### config.mk
export PLATFORM = ihp-sg13g2
export DESIGN_NAME = incline_integrator
export DESIGN_NICKNAME = d
export VERILOG_FILES = /design/src/rtl/incline_integrator.sv
export SDC_FILE = /design/constraint.sdc
export NUM_CORES = 1
export LEC_CHECK = 0
export BUFFER_PORTS_ARGS = -buffer_cell sg13g2_buf_2
export CORE_UTILIZATION = 55
export CTS_BUF_LIST = sg13g2_buf_8
export CTS_CLUSTER_DIAMETER = 80
export CTS_CLUSTER_SIZE = 4
export DETAILED_ROUTE_END_ITERATION = 6
export HOLD_SLACK_MARGIN = 0.02
export PLACE_DENSITY = 0.73
export SLEW_MARGIN = 20
export SYNTH_ARGS = -nofsm -noshare
export SYNTH_HDL_FRONTEND = slang
export SYNTH_SLANG_ARGS = --single-unit
### constraint.sdc
create_clock -name clk -period 2.8 [get_ports clk]
set_input_delay 0.14 -clock clk [delete_from_list [all_inputs] [get_ports clk]]
set_output_delay 0.14 -clock clk [all_outputs]
set_load 0.05 [all_outputs]
### src/rtl/incline_integrator.sv
// incline_integrator: calibrates the pitch-rate zero offset, integrates the
// offset-corrected rate into a saturating 27-bit accumulator, and nudges the
// accumulator toward an accelerometer angle so it cannot drift.
`timescale 1ns/1ps
module incline_integrator #(
  parameter int CAL_SHIFT   = 4,
  parameter int FUSION_STEP = 1024
) (
  input  logic               clk,
  input  logic               rst,
  input  logic               vld,
  input  logic signed [15:0] pitch_rt,
  input  logic signed [15:0] AZ,
  input  logic               cal,
  output logic signed [12:0] incline,
  output logic               incline_vld,
  output logic               cal_done
);

  localparam int DATA_W = 16;
  localparam int ACC_W  = DATA_W + CAL_SHIFT;
  localparam int INT_W  = 27;
  localparam int SUM_W  = INT_W + 1;
  localparam logic signed [SUM_W-1:0] FSTEP = SUM_W'(FUSION_STEP);

  typedef enum logic {S_CAL, S_RUN} state_t;

  state_t                     r_state;
  state_t                     w_state_nxt;
  logic [CAL_SHIFT-1:0]       r_cal_cnt;
  logic signed [ACC_W-1:0]    r_cal_acc;
  logic signed [DATA_W-1:0]   r_offset;
  logic signed [INT_W-1:0]    r_integ;
  logic                       r_vld_p1;

  logic                       w_cal_last;
  logic signed [ACC_W-1:0]    w_cal_sum;
  logic signed [DATA_W-1:0]   w_offset_new;
  logic signed [DATA_W:0]     w_rate_comp;
  logic signed [12:0]         w_accel_incl;
  logic signed [12:0]         w_incline;
  logic signed [SUM_W-1:0]    w_fusion;
  logic signed [SUM_W-1:0]    w_sum_p0;

  // Clamp a 28-bit sum into the 27-bit integrator range instead of wrapping.
  function automatic logic signed [INT_W-1:0] sat_integ(input logic signed [SUM_W-1:0] x);
    if (x[SUM_W-1] != x[SUM_W-2])
      sat_integ = x[SUM_W-1] ? {1'b1, {(INT_W-1){1'b0}}} : {1'b0, {(INT_W-1){1'b1}}};
    else
      sat_integ = x[INT_W-1:0];
  endfunction

  assign w_cal_last   = &r_cal_cnt;
  assign w_cal_sum    = r_cal_acc + {{CAL_SHIFT{pitch_rt[DATA_W-1]}}, pitch_rt};
  assign w_offset_new = DATA_W'(w_cal_sum >>> CAL_SHIFT);
  assign w_rate_comp  = {pitch_rt[DATA_W-1], pitch_rt} - {r_offset[DATA_W-1], r_offset};
  assign w_accel_incl = 13'(AZ >>> 3);
  assign w_incline    = r_integ[26:14];

  // Fusion direction: pull the current estimate toward the accel angle.
  always_comb begin
    w_fusion = '0;
    if (w_incline > w_accel_incl)
      w_fusion = -FSTEP;
    else if (w_incline < w_accel_incl)
      w_fusion = FSTEP;
  end

  assign w_sum_p0 = {r_integ[INT_W-1], r_integ}
                  + {{(SUM_W-DATA_W-1){w_rate_comp[DATA_W]}}, w_rate_comp}
                  + w_fusion;

  // Next-state logic: cal restarts calibration; the last calibration sample enters RUN.
  always_comb begin
    w_state_nxt = r_state;
    if (cal)
      w_state_nxt = S_CAL;
    else if (vld && (r_state == S_CAL) && w_cal_last)
      w_state_nxt = S_RUN;
  end

  // State register.
  always_ff @(posedge clk) begin
    if (rst)
      r_state <= S_CAL;
    else
      r_state <= w_state_nxt;
  end

  // Calibration accumulator, offset and integrator updates.
  always_ff @(posedge clk) begin
    if (rst) begin
      r_cal_cnt <= '0;
      r_cal_acc <= '0;
      r_offset  <= '0;
      r_integ   <= '0;
      r_vld_p1  <= 1'b0;
    end else begin
      r_vld_p1 <= 1'b0;
      if (cal) begin
        r_cal_cnt <= '0;
        r_cal_acc <= '0;
        r_integ   <= '0;
      end else if (vld) begin
        if (r_state == S_CAL) begin
          r_cal_acc <= w_cal_sum;
          r_cal_cnt <= r_cal_cnt + 1'b1;
          if (w_cal_last)
            r_offset <= w_offset_new;
        end else begin
          // stage p0 -> p1: saturated integrator and its valid strobe
          r_integ  <= sat_integ(w_sum_p0);
          r_vld_p1 <= 1'b1;
        end
      end
    end
  end

  assign incline     = w_incline;
  assign incline_vld = r_vld_p1;
  assign cal_done    = (r_state == S_RUN);

endmodule

# --- Yosys cells after proc, flatten, opt, wreduce, memory -nomap -nowiden ---
# Index checks and enable logic that the tools add are counted.
word_totals:
  regBits: 69
  latchBits: 0
  mem_bits_rw: 0
  mem_bits_ro: 0
  inputBits: 36
  out_inout_bits: 15
  mem_count: 0
classes:
  addsub: 5
  n_mul: 0
  div_mod_pow: 0
  n_lt_le_gt_ge: 2
  n_eq_ne: 1
  shift: 0
  mux: 5
  bitwise: 3
  n_reduce_logical: 8
op_table:
  columns: ["op", "count"]
  rows:
  - ["$mux 27", 2]
  - ["$add 27x17->28", 1]
  - ["$add 28x28->28", 1]
  - ["$mux 28", 1]
  - ["$add 20x20->20", 1]
  - ["$sub 16x16->17", 1]
  - ["$gt 13x13->1", 1]
  - ["$lt 13x13->1", 1]
  - ["$mux 11", 1]
  - ["$reduce_and 7->1", 1]
  - ["$add 4x1->4 const B", 1]
  - ["$reduce_and 2->1", 2]
  - ["$reduce_and 4->1", 1]
  - ["$not 1->1", 3]
  - ["$reduce_or 3->1", 1]
  - ["$logic_and 1x1->1", 2]
  - ["$reduce_or 2->1", 1]
  - ["$mux 1", 1]
  - ["$ne 1x1->1", 1]

# --- Longest topological paths before layout ---
# Gate-level depths: netlist of the first run.
logic_depth:
  depth_word: 6
  mapped_depth: 21
  depth_no_buf: 14

# --- Worst setup path before layout of the first run ---
# OpenSTA, ideal clock, no wires.
synth_path:
  path_kind: "register -> register"
  from: "register r_integ[24]"
  to: "register r_integ[1]"
  setup_time_ns: 0.126
  t_arrival_ns: 2.455
  required_time_ns: 2.674
  setup_slack_ns: 0.218
  stages_incl_launch_ff: 20
  n_path_buf: 5
  path_cell_list: "dfrbpq_1 buf_2 xnor2_1 nand3_1 nor4_2 a21o_1 buf_2 buf_1 o21ai_1 a21oi_1 xnor2_1 nor2_1 nand2_1 a221oi_1 a22oi_1 buf_4 nor3_2 buf_8 o21ai_1 a21oi_2"
synth_between:
  elab_chain_len: 6
  word_cells_on_any_way: 9
  cone_classes: "add/sub: 2; order compare: 2; eq/ne: 1; mux: 4"
synth_rtl:
  columns: ["item", "line_no", "rtl"]
  rows:
  - ["start: declaration", "33", "logic signed [INT_W-1:0] r_integ;"]
  - ["start signal: assignment", "112", "r_integ <= sat_integ(w_sum_p0);"]
  - ["$lt 13x13->1", "65", "else if (w_incline < w_accel_incl)"]
  - ["$mux 11", "65", null]
  - ["$mux 28", "63", "if (w_incline > w_accel_incl)"]
  - ["$add 28x28->28 *", "71", "+ w_fusion;"]
  - ["$mux 27 / $ne 1x1->1 (equally long branches)", "48, 47", null]
  - ["$mux 27 *", "47", "if (x[SUM_W-1] != x[SUM_W-2])"]
# Mark *: on every way between the ends. The rest lies on a longest branch, timed or not.
# A chain may end at the register's enable or synchronous reset.

# --- Final worst setup path of the first run ---
layout_path:
  from: "register r_integ[18]"
  to: "register r_integ[9]"
# The elaborated chain is that of the path after synthesis.

==> run summary, run 1 <==
run status - complete, but fails checks
violations in the final reports - max-fanout violations
clock root buffer - buf_8
number of well taps - 0
most instantiated cells after synthesis - nor2_1 (142), buf_1 (112), nand2_1 (112)
start point of the critical path - r_integ[18]
number of pins exceeding their max-slew limit in the final report - 0
initial drt markers - 485
kind of start point of the critical path - flop
Final Hold Violating Endpoints - 0
cell breakdown of the critical path - nand2b_1 > nand4_1 > nor4_2 > buf_2 > a21o_2 > or2_1 > buf_4 > buf_1 > nand3_1 > a21o_1 > nand4_1 > o21ai_1 > a221oi_1 > a22oi_1 > buf_2 > a21oi_2 > buf_2 > buf_8 > o21ai_1 > a21oi_2
total gr overflow - 0
critical path fanouts, max - 8
max-cap viol count - 0
part of the Yosys area used for sequential elements - 23.4%
maximum vdd drop - 6420 µV
initial standard-cell utilization of the core - 56.4%
vias per std cell - 6.03
antenna-violating nets left - 0
die height - 197 µm
worst-margin pin slew - 0.356 ns
kind of path behind the tightest hold check - input pin to flop
critical path data required time - 2.91 ns
Syn. warnings - 1
WL Metal2 - 15400 µm
Tot Pwr - 2.60 mW
static leakage power - 638 nW
Metal4 routed WL - 1010 µm
PortBufs - 47
slack of the worst reg-to-reg path - 0.04 ns
source-to-sink clock delay at the later pin of the worst-skew pair - 0.23 ns
endpoint type of the worst setup path - flop
DR vias - 8440
worst reg2reg startpoint - r_integ[18]
most common flop cell mapped by yosys - dfrbpq_1
Max Clock Skew - 0.0119 ns
floorplan die area - 0.0388 mm²
area grow syn2layout - 13.3%
maximum clock insertion buffer count - 2
vias in the first global route - 7998
average detailed-routed wire length per instance - 21.0 µm
total CTS buffers - 17
TritonCTS clock tree - built
library cell appearing most often on the critical path - buf_2
sum of Metal3 wire segment lengths after detailed routing - 12900 µm
arrival time at the worst endpoint - 2.86 ns
overall routed net length - 29300 µm
longest individual stage delay on the worst path - 0.25 ns
proportion of layout cells with a drive suffix above 1 - 8.43%
maximum number of pins on one net before global-route repair - 17
Max Freq - 0.363 GHz
post-route fraction of the period consumed by the critical path - 98.4%
wire length of the first global-routing pass - 46900 µm
htree depth - 4
Max-slew headroom - 85.8%
crit-path leading delay family - compound AO/OA/AOI/OAI gates
setup-violating endpoint count in the final report - 0
number of DRC violations after detailed routing - 0
flops & latches, synth - 69
die span in x - 197 µm
critical hold path startpoint - rst
ANT cells - 0
iteration count of the initial detailed-routing pass - 5
mean cell area of the mapped netlist - 11.9 µm²
number of max-fanout violations in the final report - 1
synthesized instance count - 1210
power per cell area - 159 mW/mm²
number of antenna violations at the first check in global routing - 0
final HPWL from detailed placement - 23200 µm
cell row count - 42
CP max-delay cell - a221oi_1
Crit path buffers/inverters - 6
library cell with the highest instance count after synthesis - nor2_1
Worst Path Class, Setup - flop to flop
count of unique library cells instantiated by Yosys - 33
Clock transition at path regs - 0.03 ns
number of clock sinks seen by CTS - 69
share of the synthesized area in the top cell type - 23.4%
utilization after layout - 63.8%
cell area after synthesis - 0.0144 mm²
floorplan core area - 0.0256 mm²
number of nets in the final layout - 1426
biggest area contributors in the synthesized netlist - dfrbpq_1 (23%), xnor2_1 (9.7%), nor2_1 (7.1%)
GR Util All Layers - 9.99%
setup repair after global routing missed its margin - true
Final GP Congestion - 0.458
Top Ports - 51
cell type contributing the most total cell area after synthesis - dfrbpq_1
final critical delay including setup and external delays - 2.76 ns
==> power by group <==
group / switching [mW] / total [mW] / internal [mW]
logic: 0.271 / 0.470 / 0.199
clock network: 0.317 / 0.770 / 0.453
registers: 0.0105 / 1.36 / 1.35
==> metrics by stage <==
step	hold slack [ns]	area, µm²	cells	setup TNS, ns	setup slack, ns
floorplan	0.260	14900	1278	0	0.218
global placement	0.312	15600	1354	0	0.0690
detailed placement	0.321	15600	1354	-0.309	-0.0486
CTS	0.0706	16100	1385	0	0.000557
global route	0.0739	16300	1399	-3.19	-0.167
finish	0.0825	16300	1399	0	0.0438
==> per-layer routing <==
layer / up-vias / GRT usage [%] / share of wire, %
Metal2: 3752 / 24.6 / 52
Metal5: - / 0 / 0.068
Metal3: 218 / 16.2 / 44
Metal4: 2 / 0.0914 / 3.4
Metal1: 4468 / - / -
==> state kept, by name (all words and copies together) (netlist names) <==
name,count
cal_done,1
r_cal_acc,20
r_offset,16
incline_vld,1
r_integ,27
r_cal_cnt,4
==> layout make-up <==
cell class              count  area (µm²)
clock inverters            11        59.9
tie cells                  69         501
fillers                  1469        9260
flip-flops and latches     69        3390
clock buffers              17         401
multi-input cells         969        9870
inverters                  40         220
repair buffers            224        1910
==> what timing repair did <==
item                       CTS  global route
setup endpoints to repair   13            27
gates resized for setup      0            28
gates cloned                 0             0
pin swaps                    2            25
hold buffers                 0             0
setup buffers                3            15
==> cell families after synthesis <==
family | after synthesis | share of synthesized area [%]
and+or+nand+nor | 514 | 30.7
xor gates and xnor gates | 130 | 13.1
AOI/OAI and AO/OA | 310 | 22.2
other | 1 | 0.0503
DFF | 69 | 23.4
muxes | 15 | 1.89
buffers and inverters | 171 | 8.65
==> placed cells by master (no fill, tap or decap), types with 27 or more instances in the layout <==
| master | instances |
|---|---|
| nand2_1 | 112 |
| nand3_1 | 44 |
| tiehi | 69 |
| nor3_1 | 35 |
| dfrbpq_1 | 65 |
| a22oi_1 | 29 |
| a221oi_1 | 34 |
| o21ai_1 | 105 |
| nand2b_1 | 41 |
| nor2_1 | 140 |
| xor2_1 | 34 |
| a21o_1 | 28 |
| buf_8 | 27 |
| inv_1 | 50 |
| nor2b_1 | 32 |
| a21oi_1 | 99 |
| buf_1 | 152 |
| buf_2 | 60 |
| xnor2_1 | 96 |
==> path summary, 6_finish.rpt <==
path | endpoint | depth (start not counted)
max reg2reg | r_integ[9] | 20
max | r_integ[9] | 20
min | r_offset[11] | 2
min reg2reg | r_integ[8] | 2
(Power assumes the default switching activity.)
==> inputs of run 2 (changes only) <==
--- a/config.mk
+++ b/config.mk
@@ -6,6 +6,7 @@
 export NUM_CORES = 1
 export LEC_CHECK = 0
 export BUFFER_PORTS_ARGS = -buffer_cell sg13g2_buf_2
+export CORE_MARGIN = 30
 export CORE_UTILIZATION = 55
 export CTS_BUF_LIST = sg13g2_buf_8
 export CTS_CLUSTER_DIAMETER = 80
==> run summary, run 2 (synthesis results as in run 1) <==
DR vias - 8331 (was 8440)
relative contribution of combinational cells to total power - 18.1% (about the same)
iteration count of the initial detailed-routing pass - 5 (unchanged)
power per cell area - 159 mW/mm² (about the same)
average detailed-routed wire length per instance - 21.6 µm (was 21.0 µm)
kind of start point of the critical path - flop (unchanged)
Top Ports - 51 (unchanged)
longest individual stage delay on the worst path - 0.24 ns (was 0.25 ns)
floorplan core area - 0.0256 mm² (unchanged)
violations in the final reports - max-fanout violations (unchanged)
CP max-delay cell - a221oi_1 (unchanged)
area grow syn2layout - 13.4% (was 13.3%)
setup-violating endpoint count in the final report - 0 (unchanged)
number of antenna violations at the first check in global routing - 0 (unchanged)
total CTS buffers - 17 (unchanged)
slack of the worst reg-to-reg path - 0.11 ns (was 0.04 ns)
floorplan die area - 0.0493 mm² (was 0.0388 mm²)
utilization after layout - 63.9% (was 63.8%)
count of cells along the worst register-to-register path - 20 (unchanged)
post-route fraction of the period consumed by the critical path - 96.0% (was 98.4%)
number of clock sinks seen by CTS - 69 (unchanged)
final HPWL from detailed placement - 23700 µm (was 23200 µm)
hold buffer count at cts - 0 (unchanged)
Worst Path Class, Setup - flop to flop (unchanged)
Max Clock Skew - 0.00403 ns (was 0.0119 ns)
post-route insts no fill - 1382 (was 1399)
most common cell after layout, fill and taps aside - nor2_1 (was buf_1)
Final Hold Violating Endpoints - 0 (unchanged)
net load switching power - 592 µW (was 598 µW)
wire length of the first global-routing pass - 47600 µm (was 46900 µm)
final critical delay including setup and external delays - 2.69 ns (was 2.76 ns)
static leakage power - 640 nW (was 638 nW)
initial drt markers - 423 (was 485)
number of nets in the final layout - 1409 (was 1426)
maximum number of pins on one net before global-route repair - 17 (unchanged)
arrival time at the worst endpoint - 2.79 ns (was 2.86 ns)
max-cap viol count - 0 (unchanged)
vias in the first global route - 8121 (was 7998)
PortBufs - 47 (unchanged)
critical path fanouts, max - 8 (unchanged)
cell breakdown of the critical path - nand2b_1 > nand4_1 > nor4_2 > buf_2 > a21o_2 > or2_2 > buf_8 > buf_16 > nand3b_1 > a21o_1 > nand4_1 > o21ai_1 > a221oi_1 > a22oi_1 > buf_2 > buf_1 > nor4_2 > buf_8 > a221oi_1 > nor2_1 (was nand2b_1 > nand4_1 > nor4_2 > buf_2 > a21o_2 > or2_1 > buf_4 > buf_1 > nand3_1 > a21o_1 > nand4_1 > o21ai_1 > a221oi_1 > a22oi_1 > buf_2 > a21oi_2 > buf_2 > buf_8 > o21ai_1 > a21oi_2)
kind of path behind the tightest hold check - input pin to flop (unchanged)
part of the power in the clock network - 29.5% (was 29.6%)
endpoint type of the worst setup path - flop (unchanged)
WHS Endpoint - cal_done (was r_offset[11])
Max Freq - 0.372 GHz (was 0.363 GHz)
Final GP Congestion - 0.499 (was 0.458)
die span in x - 222 µm (was 197 µm)
Clock transition at path regs - 0.03 ns (about the same)
antenna-violating nets left - 0 (unchanged)
TritonCTS clock tree - built (unchanged)
area of all placed cells without fillers - 0.0164 mm² (was 0.0163 mm²)
endpoint of the worst-slack reg-to-reg timing path - r_integ[24] (was r_integ[9])
hold slack final - 0.146 ns (was 0.0825 ns)
number of flip-flops in the largest register - 27 (unchanged)
setup repair after global routing missed its margin - true (unchanged)
vias per std cell - 6.03 (about the same)
Tot Pwr - 2.60 mW (about the same)
number of max-fanout violations in the final report - 1 (unchanged)
ANT cells - 0 (unchanged)
instance count along the most critical hold path - 3 (was 2)
cell area after placement - 0.0155 mm² (was 0.0156 mm²)
maximum clock insertion buffer count - 2 (unchanged)
highest-count cells in the layout ignoring fill and taps - nor2_1 (139), buf_1 (129), nand2_1 (111) (was buf_1 (152), nor2_1 (140), nand2_1 (112))
initial standard-cell utilization of the core - 56.4% (unchanged)
worst reg2reg startpoint - r_integ[18] (unchanged)
number of DRC violations after detailed routing - 0 (unchanged)
critical hold path startpoint - vld (was rst)
maximum vdd drop - 3490 µV (was 6420 µV)
htree depth - 4 (unchanged)
source-to-sink clock delay at the later pin of the worst-skew pair - 0.23 ns (about the same)
clock root buffer - buf_8 (unchanged)
top register by number of flip-flops - r_integ (unchanged)
Layout fillers - 1448 (was 1469)
Sequential Power Share - 52.4% (was 52.3%)
die height - 222 µm (was 197 µm)
run status - complete, but fails checks (unchanged)
worst-margin pin slew - 0.606 ns (was 0.356 ns)
total gr overflow - 0 (unchanged)
DP Cell Count - 1330 (was 1354)
number of well taps - 0 (unchanged)
proportion of layout cells with a drive suffix above 1 - 9.70% (was 8.43%)
number of pins exceeding their max-slew limit in the final report - 0 (unchanged)
Max-slew headroom - 75.8% (was 85.8%)
GR Util All Layers - 8.02% (was 9.99%)
registers with the highest flip-flop counts - r_integ x27, r_cal_acc x20, r_offset x16 (unchanged)
critical path data required time - 2.90 ns (was 2.91 ns)
cell row count - 42 (unchanged)
overall routed net length - 29900 µm (was 29300 µm)
Pint - 2.00 mW (about the same)
share of total power consumed by net switching - 22.8% (was 23.0%)
## run 2: what timing repair did
item,in CTS,in global routing
pin swaps,1,38
gates resized for setup,2,46
setup endpoints to repair,16,26
cloned,0,0
setup buffers,1,23
## run 2: per-layer routing
| metal | share of wire (%) | wire length, µm | vias up | track usage (%) |
|---|---|---|---|---|
| Metal1 | - | - | 4434 | - |
| Metal3 | 44 | 13100 | 206 | 13.0 |
| Metal5 | 0 | 0 | - | 0 |
| Metal2 | 53 | 15700 | 3691 | 19.7 |
| Metal4 | 3.8 | 1130 | 0 | 0.0445 |
## run 2: through the flow
step	worst slack (ns)	setup TNS, ns
final	0.111	0
after global routing	-0.118	-2.25
after CTS	0.00568	0
after detailed placement	-0.0468	-0.306
after global placement	0.0301	0
after floorplan	0.218	0
## run 2: worst max path at each step
stage           startpoint          end  slack [ns]  cells past startpoint
4_1_cts        r_integ[24]   r_integ[0]       0.006                     18
6_report       r_integ[18]  r_integ[24]        0.11                     20
3_3_place_gp         AZ[4]  r_integ[16]        0.03                     18
5_1_grt        r_integ[14]   r_integ[6]       -0.12                     19
3_5_place_dp         AZ[3]  r_integ[14]       -0.05                     19
2_1_floorplan  r_integ[24]   r_integ[1]        0.22                     19
## run 2: layout make-up
cell class              instances  area (µm²)  area share (%)
flip-flops and latches         69        3390            20.7
clock buffers                  17         401            2.45
multi-input cells             969        9910            60.5
inverters                      40         218            1.33
clock inverters                11        59.9           0.366
repair buffers                207        1890            11.5
tie cells                      69         501            3.06
## run 2: worst max-delay path: cells and delay by family (launching register included)
kind,cells,cell delay [ns]
buffers and inverters,6,0.66
flip-flops,1,0.19
AND/OR/NAND/NOR,8,0.95
AO/OA/AOI/OAI,6,0.76
## run 2: power by group through the flow
stage	registers (mW)	logic (mW)	clock network, mW
after global placement	1.37	0.436	0
after floorplan	1.37	0.354	0
after CTS	1.36	0.448	0.780
after detailed placement	1.37	0.445	0
after global routing	1.36	0.521	0.823
final	1.36	0.471	0.766
==> inputs of run 3 (changes only) <==
--- a/config.mk
+++ b/config.mk
@@ -8,7 +8,7 @@
 export BUFFER_PORTS_ARGS = -buffer_cell sg13g2_buf_2
 export CORE_MARGIN = 30
 export CORE_UTILIZATION = 55
-export CTS_BUF_LIST = sg13g2_buf_8
+export CTS_BUF_LIST = sg13g2_buf_8 sg13g2_buf_16
 export CTS_CLUSTER_DIAMETER = 80
 export CTS_CLUSTER_SIZE = 4
 export DETAILED_ROUTE_END_ITERATION = 6
==> run summary, run 3 (synthesis results as in run 1) <==
post-route fraction of the period consumed by the critical path - 97.4% (was 96.0%)
Max-slew headroom - 76.8% (was 75.8%)
uppermost layer routed - Metal4 (unchanged)
cell row count - 42 (unchanged)
highest-count cells in the layout ignoring fill and taps - nor2_1 (139), buf_1 (129), nand2_1 (111) (unchanged)
die span in x - 222 µm (unchanged)
source-to-sink clock delay at the later pin of the worst-skew pair - 0.30 ns (was 0.23 ns)
violations in the final reports - max-fanout violations (unchanged)
WHS Endpoint - cal_done (unchanged)
clock root buffer - buf_8 (unchanged)
Top Ports - 51 (unchanged)
ANT cells - 0 (unchanged)
total CTS buffers - 17 (unchanged)
die height - 222 µm (unchanged)
final HPWL from detailed placement - 23700 µm (unchanged)
number of max-fanout violations in the final report - 1 (unchanged)
Max Clock Skew - 0.00579 ns (was 0.00403 ns)
max-cap viol count - 0 (unchanged)
CP max-delay cell - a221oi_1 (unchanged)
crit-path leading delay family - simple AND/OR/NAND/NOR gates (unchanged)
initial standard-cell utilization of the core - 56.4% (unchanged)
TritonCTS clock tree - built (unchanged)
instance count on the critical path - 20 (unchanged)
cell area after placement - 0.0155 mm² (unchanged)
start point of the critical path - r_integ[18] (unchanged)
cell breakdown of the critical path - nand2b_1 > nand4_1 > nor4_2 > a221oi_1 > buf_2 > or2_2 > buf_8 > buf_4 > a221oi_1 > nand2b_1 > a21oi_1 > a221oi_1 > and2_1 > a22oi_1 > buf_2 > nor3_2 > buf_1 > buf_1 > nor3_1 > a221oi_1 (was nand2b_1 > nand4_1 > nor4_2 > buf_2 > a21o_2 > or2_2 > buf_8 > buf_16 > nand3b_1 > a21o_1 > nand4_1 > o21ai_1 > a221oi_1 > a22oi_1 > buf_2 > buf_1 > nor4_2 > buf_8 > a221oi_1 > nor2_1)
number of DRC violations after detailed routing - 0 (unchanged)
count of cells along the worst register-to-register path - 20 (unchanged)
area grow syn2layout - 15.3% (was 13.4%)
final critical delay including setup and external delays - 2.73 ns (was 2.69 ns)
Final GP Congestion - 0.499 (unchanged)
area of all placed cells without fillers - 0.0166 mm² (was 0.0164 mm²)
average detailed-routed wire length per instance - 21.9 µm (was 21.6 µm)
critical path data required time - 2.94 ns (was 2.90 ns)
Max Freq - 0.367 GHz (was 0.372 GHz)
Crit path buffers/inverters - 6 (unchanged)
slack of the worst reg-to-reg path - 0.07 ns (was 0.11 ns)
Final Hold Violating Endpoints - 0 (unchanged)
utilization after layout - 65.0% (was 63.9%)
number of antenna violations at the first check in global routing - 0 (unchanged)
maximum number of pins on one net before global-route repair - 17 (unchanged)
endpoint of the worst-slack reg-to-reg timing path - r_integ[25] (was r_integ[24])
GR Util All Layers - 8.09% (was 8.02%)
number of pins exceeding their max-slew limit in the final report - 0 (unchanged)
number of well taps - 0 (unchanged)
worst-margin pin slew - 0.582 ns (was 0.606 ns)
number of flip-flops in the largest register - 27 (unchanged)
iteration count of the initial detailed-routing pass - 4 (was 5)
registers with the highest flip-flop counts - r_integ x27, r_cal_acc x20, r_offset x16 (unchanged)
endpoint type of the worst setup path - flop (unchanged)
most common cell after layout, fill and taps aside - nor2_1 (unchanged)
total gr overflow - 0 (unchanged)
Clock transition at path regs - 0.03 ns (about the same)
hold buffer count at cts - 0 (unchanged)
WL Metal2 - 16200 µm (was 15700 µm)
critical hold path startpoint - vld (unchanged)
maximum clock insertion buffer count - 2 (unchanged)
worst reg2reg startpoint - r_integ[18] (unchanged)
overall routed net length - 30200 µm (was 29900 µm)
htree depth - 4 (unchanged)
kind of start point of the critical path - flop (unchanged)
number of nets in the final layout - 1408 (was 1409)
Worst Path Class, Setup - flop to flop (unchanged)
proportion of layout cells with a drive suffix above 1 - 9.12% (was 9.70%)
PortBufs - 47 (unchanged)
sum of Metal3 wire segment lengths after detailed routing - 13000 µm (was 13100 µm)
power per cell area - 185 mW/mm² (was 159 mW/mm²)
wire length of the first global-routing pass - 47900 µm (was 47600 µm)
arrival time at the worst endpoint - 2.87 ns (was 2.79 ns)
number of clock sinks seen by CTS - 69 (unchanged)
vias per std cell - 6.07 (was 6.03)
instance count along the most critical hold path - 3 (unchanged)
vias in the first global route - 8097 (was 8121)
hold slack final - 0.0772 ns (was 0.146 ns)
antenna-violating nets left - 0 (unchanged)
floorplan core area - 0.0256 mm² (unchanged)
initial drt markers - 453 (was 423)
maximum vdd drop - 4750 µV (was 3490 µV)
run status - complete, but fails checks (unchanged)
post-route insts no fill - 1381 (was 1382)
floorplan die area - 0.0493 mm² (unchanged)
static leakage power - 631 nW (was 640 nW)
top register by number of flip-flops - r_integ (unchanged)
DP Cell Count - 1330 (unchanged)
kind of path behind the tightest hold check - input pin to flop (unchanged)
setup repair after global routing missed its margin - true (unchanged)
setup-violating endpoint count in the final report - 0 (unchanged)
library cell appearing most often on the critical path - a221oi_1
critical path fanouts, max - 8 (unchanged)
Metal4 routed WL - 1070 µm (was 1130 µm)
longest individual stage delay on the worst path - 0.22 ns (was 0.24 ns)
DR vias - 8377 (was 8331)
[run 3: changes by cell type in the layout (fill, tap and decap cells not counted), moves of 2 or more]
cell,before,now
a21oi_1,99,101
a21oi_2,14,12
buf_16,1,17
buf_2,59,62
buf_4,6,3
buf_8,29,12
dfrbpq_1,62,64
dfrbpq_2,7,5
[run 3: worst register-to-register path, stage delays in order (launching register included)]
cell and delay [ns]:
dfrbpq_1 0.19, nand2b_1 0.08, nand4_1 0.15, nor4_2 0.19
a221oi_1 0.11, buf_2 0.14, or2_2 0.17, buf_8 0.09
buf_4 0.10, a221oi_1 0.10, nand2b_1 0.10, a21oi_1 0.09
a221oi_1 0.22, and2_1 0.13, a22oi_1 0.07, buf_2 0.12
nor3_2 0.14, buf_1 0.11, buf_1 0.07, nor3_1 0.04
a221oi_1 0.17
[run 3: power breakdown]
part / switching, mW / internal (mW) / total [mW]
clock: 0.378 / 0.867 / 1.25
sequential: 0.0107 / 1.35 / 1.36
combinational: 0.270 / 0.198 / 0.468
[run 3: final cells by class]
class / count / area [µm²]
clock buffer: 17 / 749
clock inverter: 11 / 59.9
fill: 1433 / 8960
inverter: 40 / 218
multi-input combinational: 969 / 9880
sequential: 69 / 3390
tie: 69 / 501
timing repair buffer: 206 / 1850
[run 3: how the worst max path moves through the flow]
| stage | to | slack, ns |
|---|---|---|
| 2_1_floorplan | r_integ[1] | 0.22 |
| 4_1_cts | r_integ[0] | 0.006 |
| 6_report | r_integ[25] | 0.07 |
| 5_1_grt | r_integ[25] | -0.16 |
| 3_3_place_gp | r_integ[16] | 0.03 |
| 3_5_place_dp | r_integ[14] | -0.05 |
[run 3: repair_timing]
action	4_1_cts	5_1_grt
resized for setup	2	36
pin swaps	1	37
setup buffers	1	22
endpoints found under the setup margin	16	26
[run 3: per-stage QoR]
| step | power [mW] | TNS [ns] | worst slack [ns] |
|---|---|---|---|
| after floorplan | 1.72 | 0 | 0.218 |
| after global placement | 1.81 | 0 | 0.0301 |
| after detailed placement | 1.82 | -0.306 | -0.0468 |
| after CTS | 3.07 | 0 | 0.00624 |
| after global routing | 3.19 | -2.50 | -0.160 |
| final | 3.07 | 0 | 0.0724 |
[run 3: metal layers]
| layer | up-vias | global-route usage, % |
|---|---|---|
| Metal1 | 4427 | - |
| Metal3 | 197 | 12.9 |
| Metal5 | - | 0 |
| Metal2 | 3753 | 20.2 |
| Metal4 | 0 | 0 |
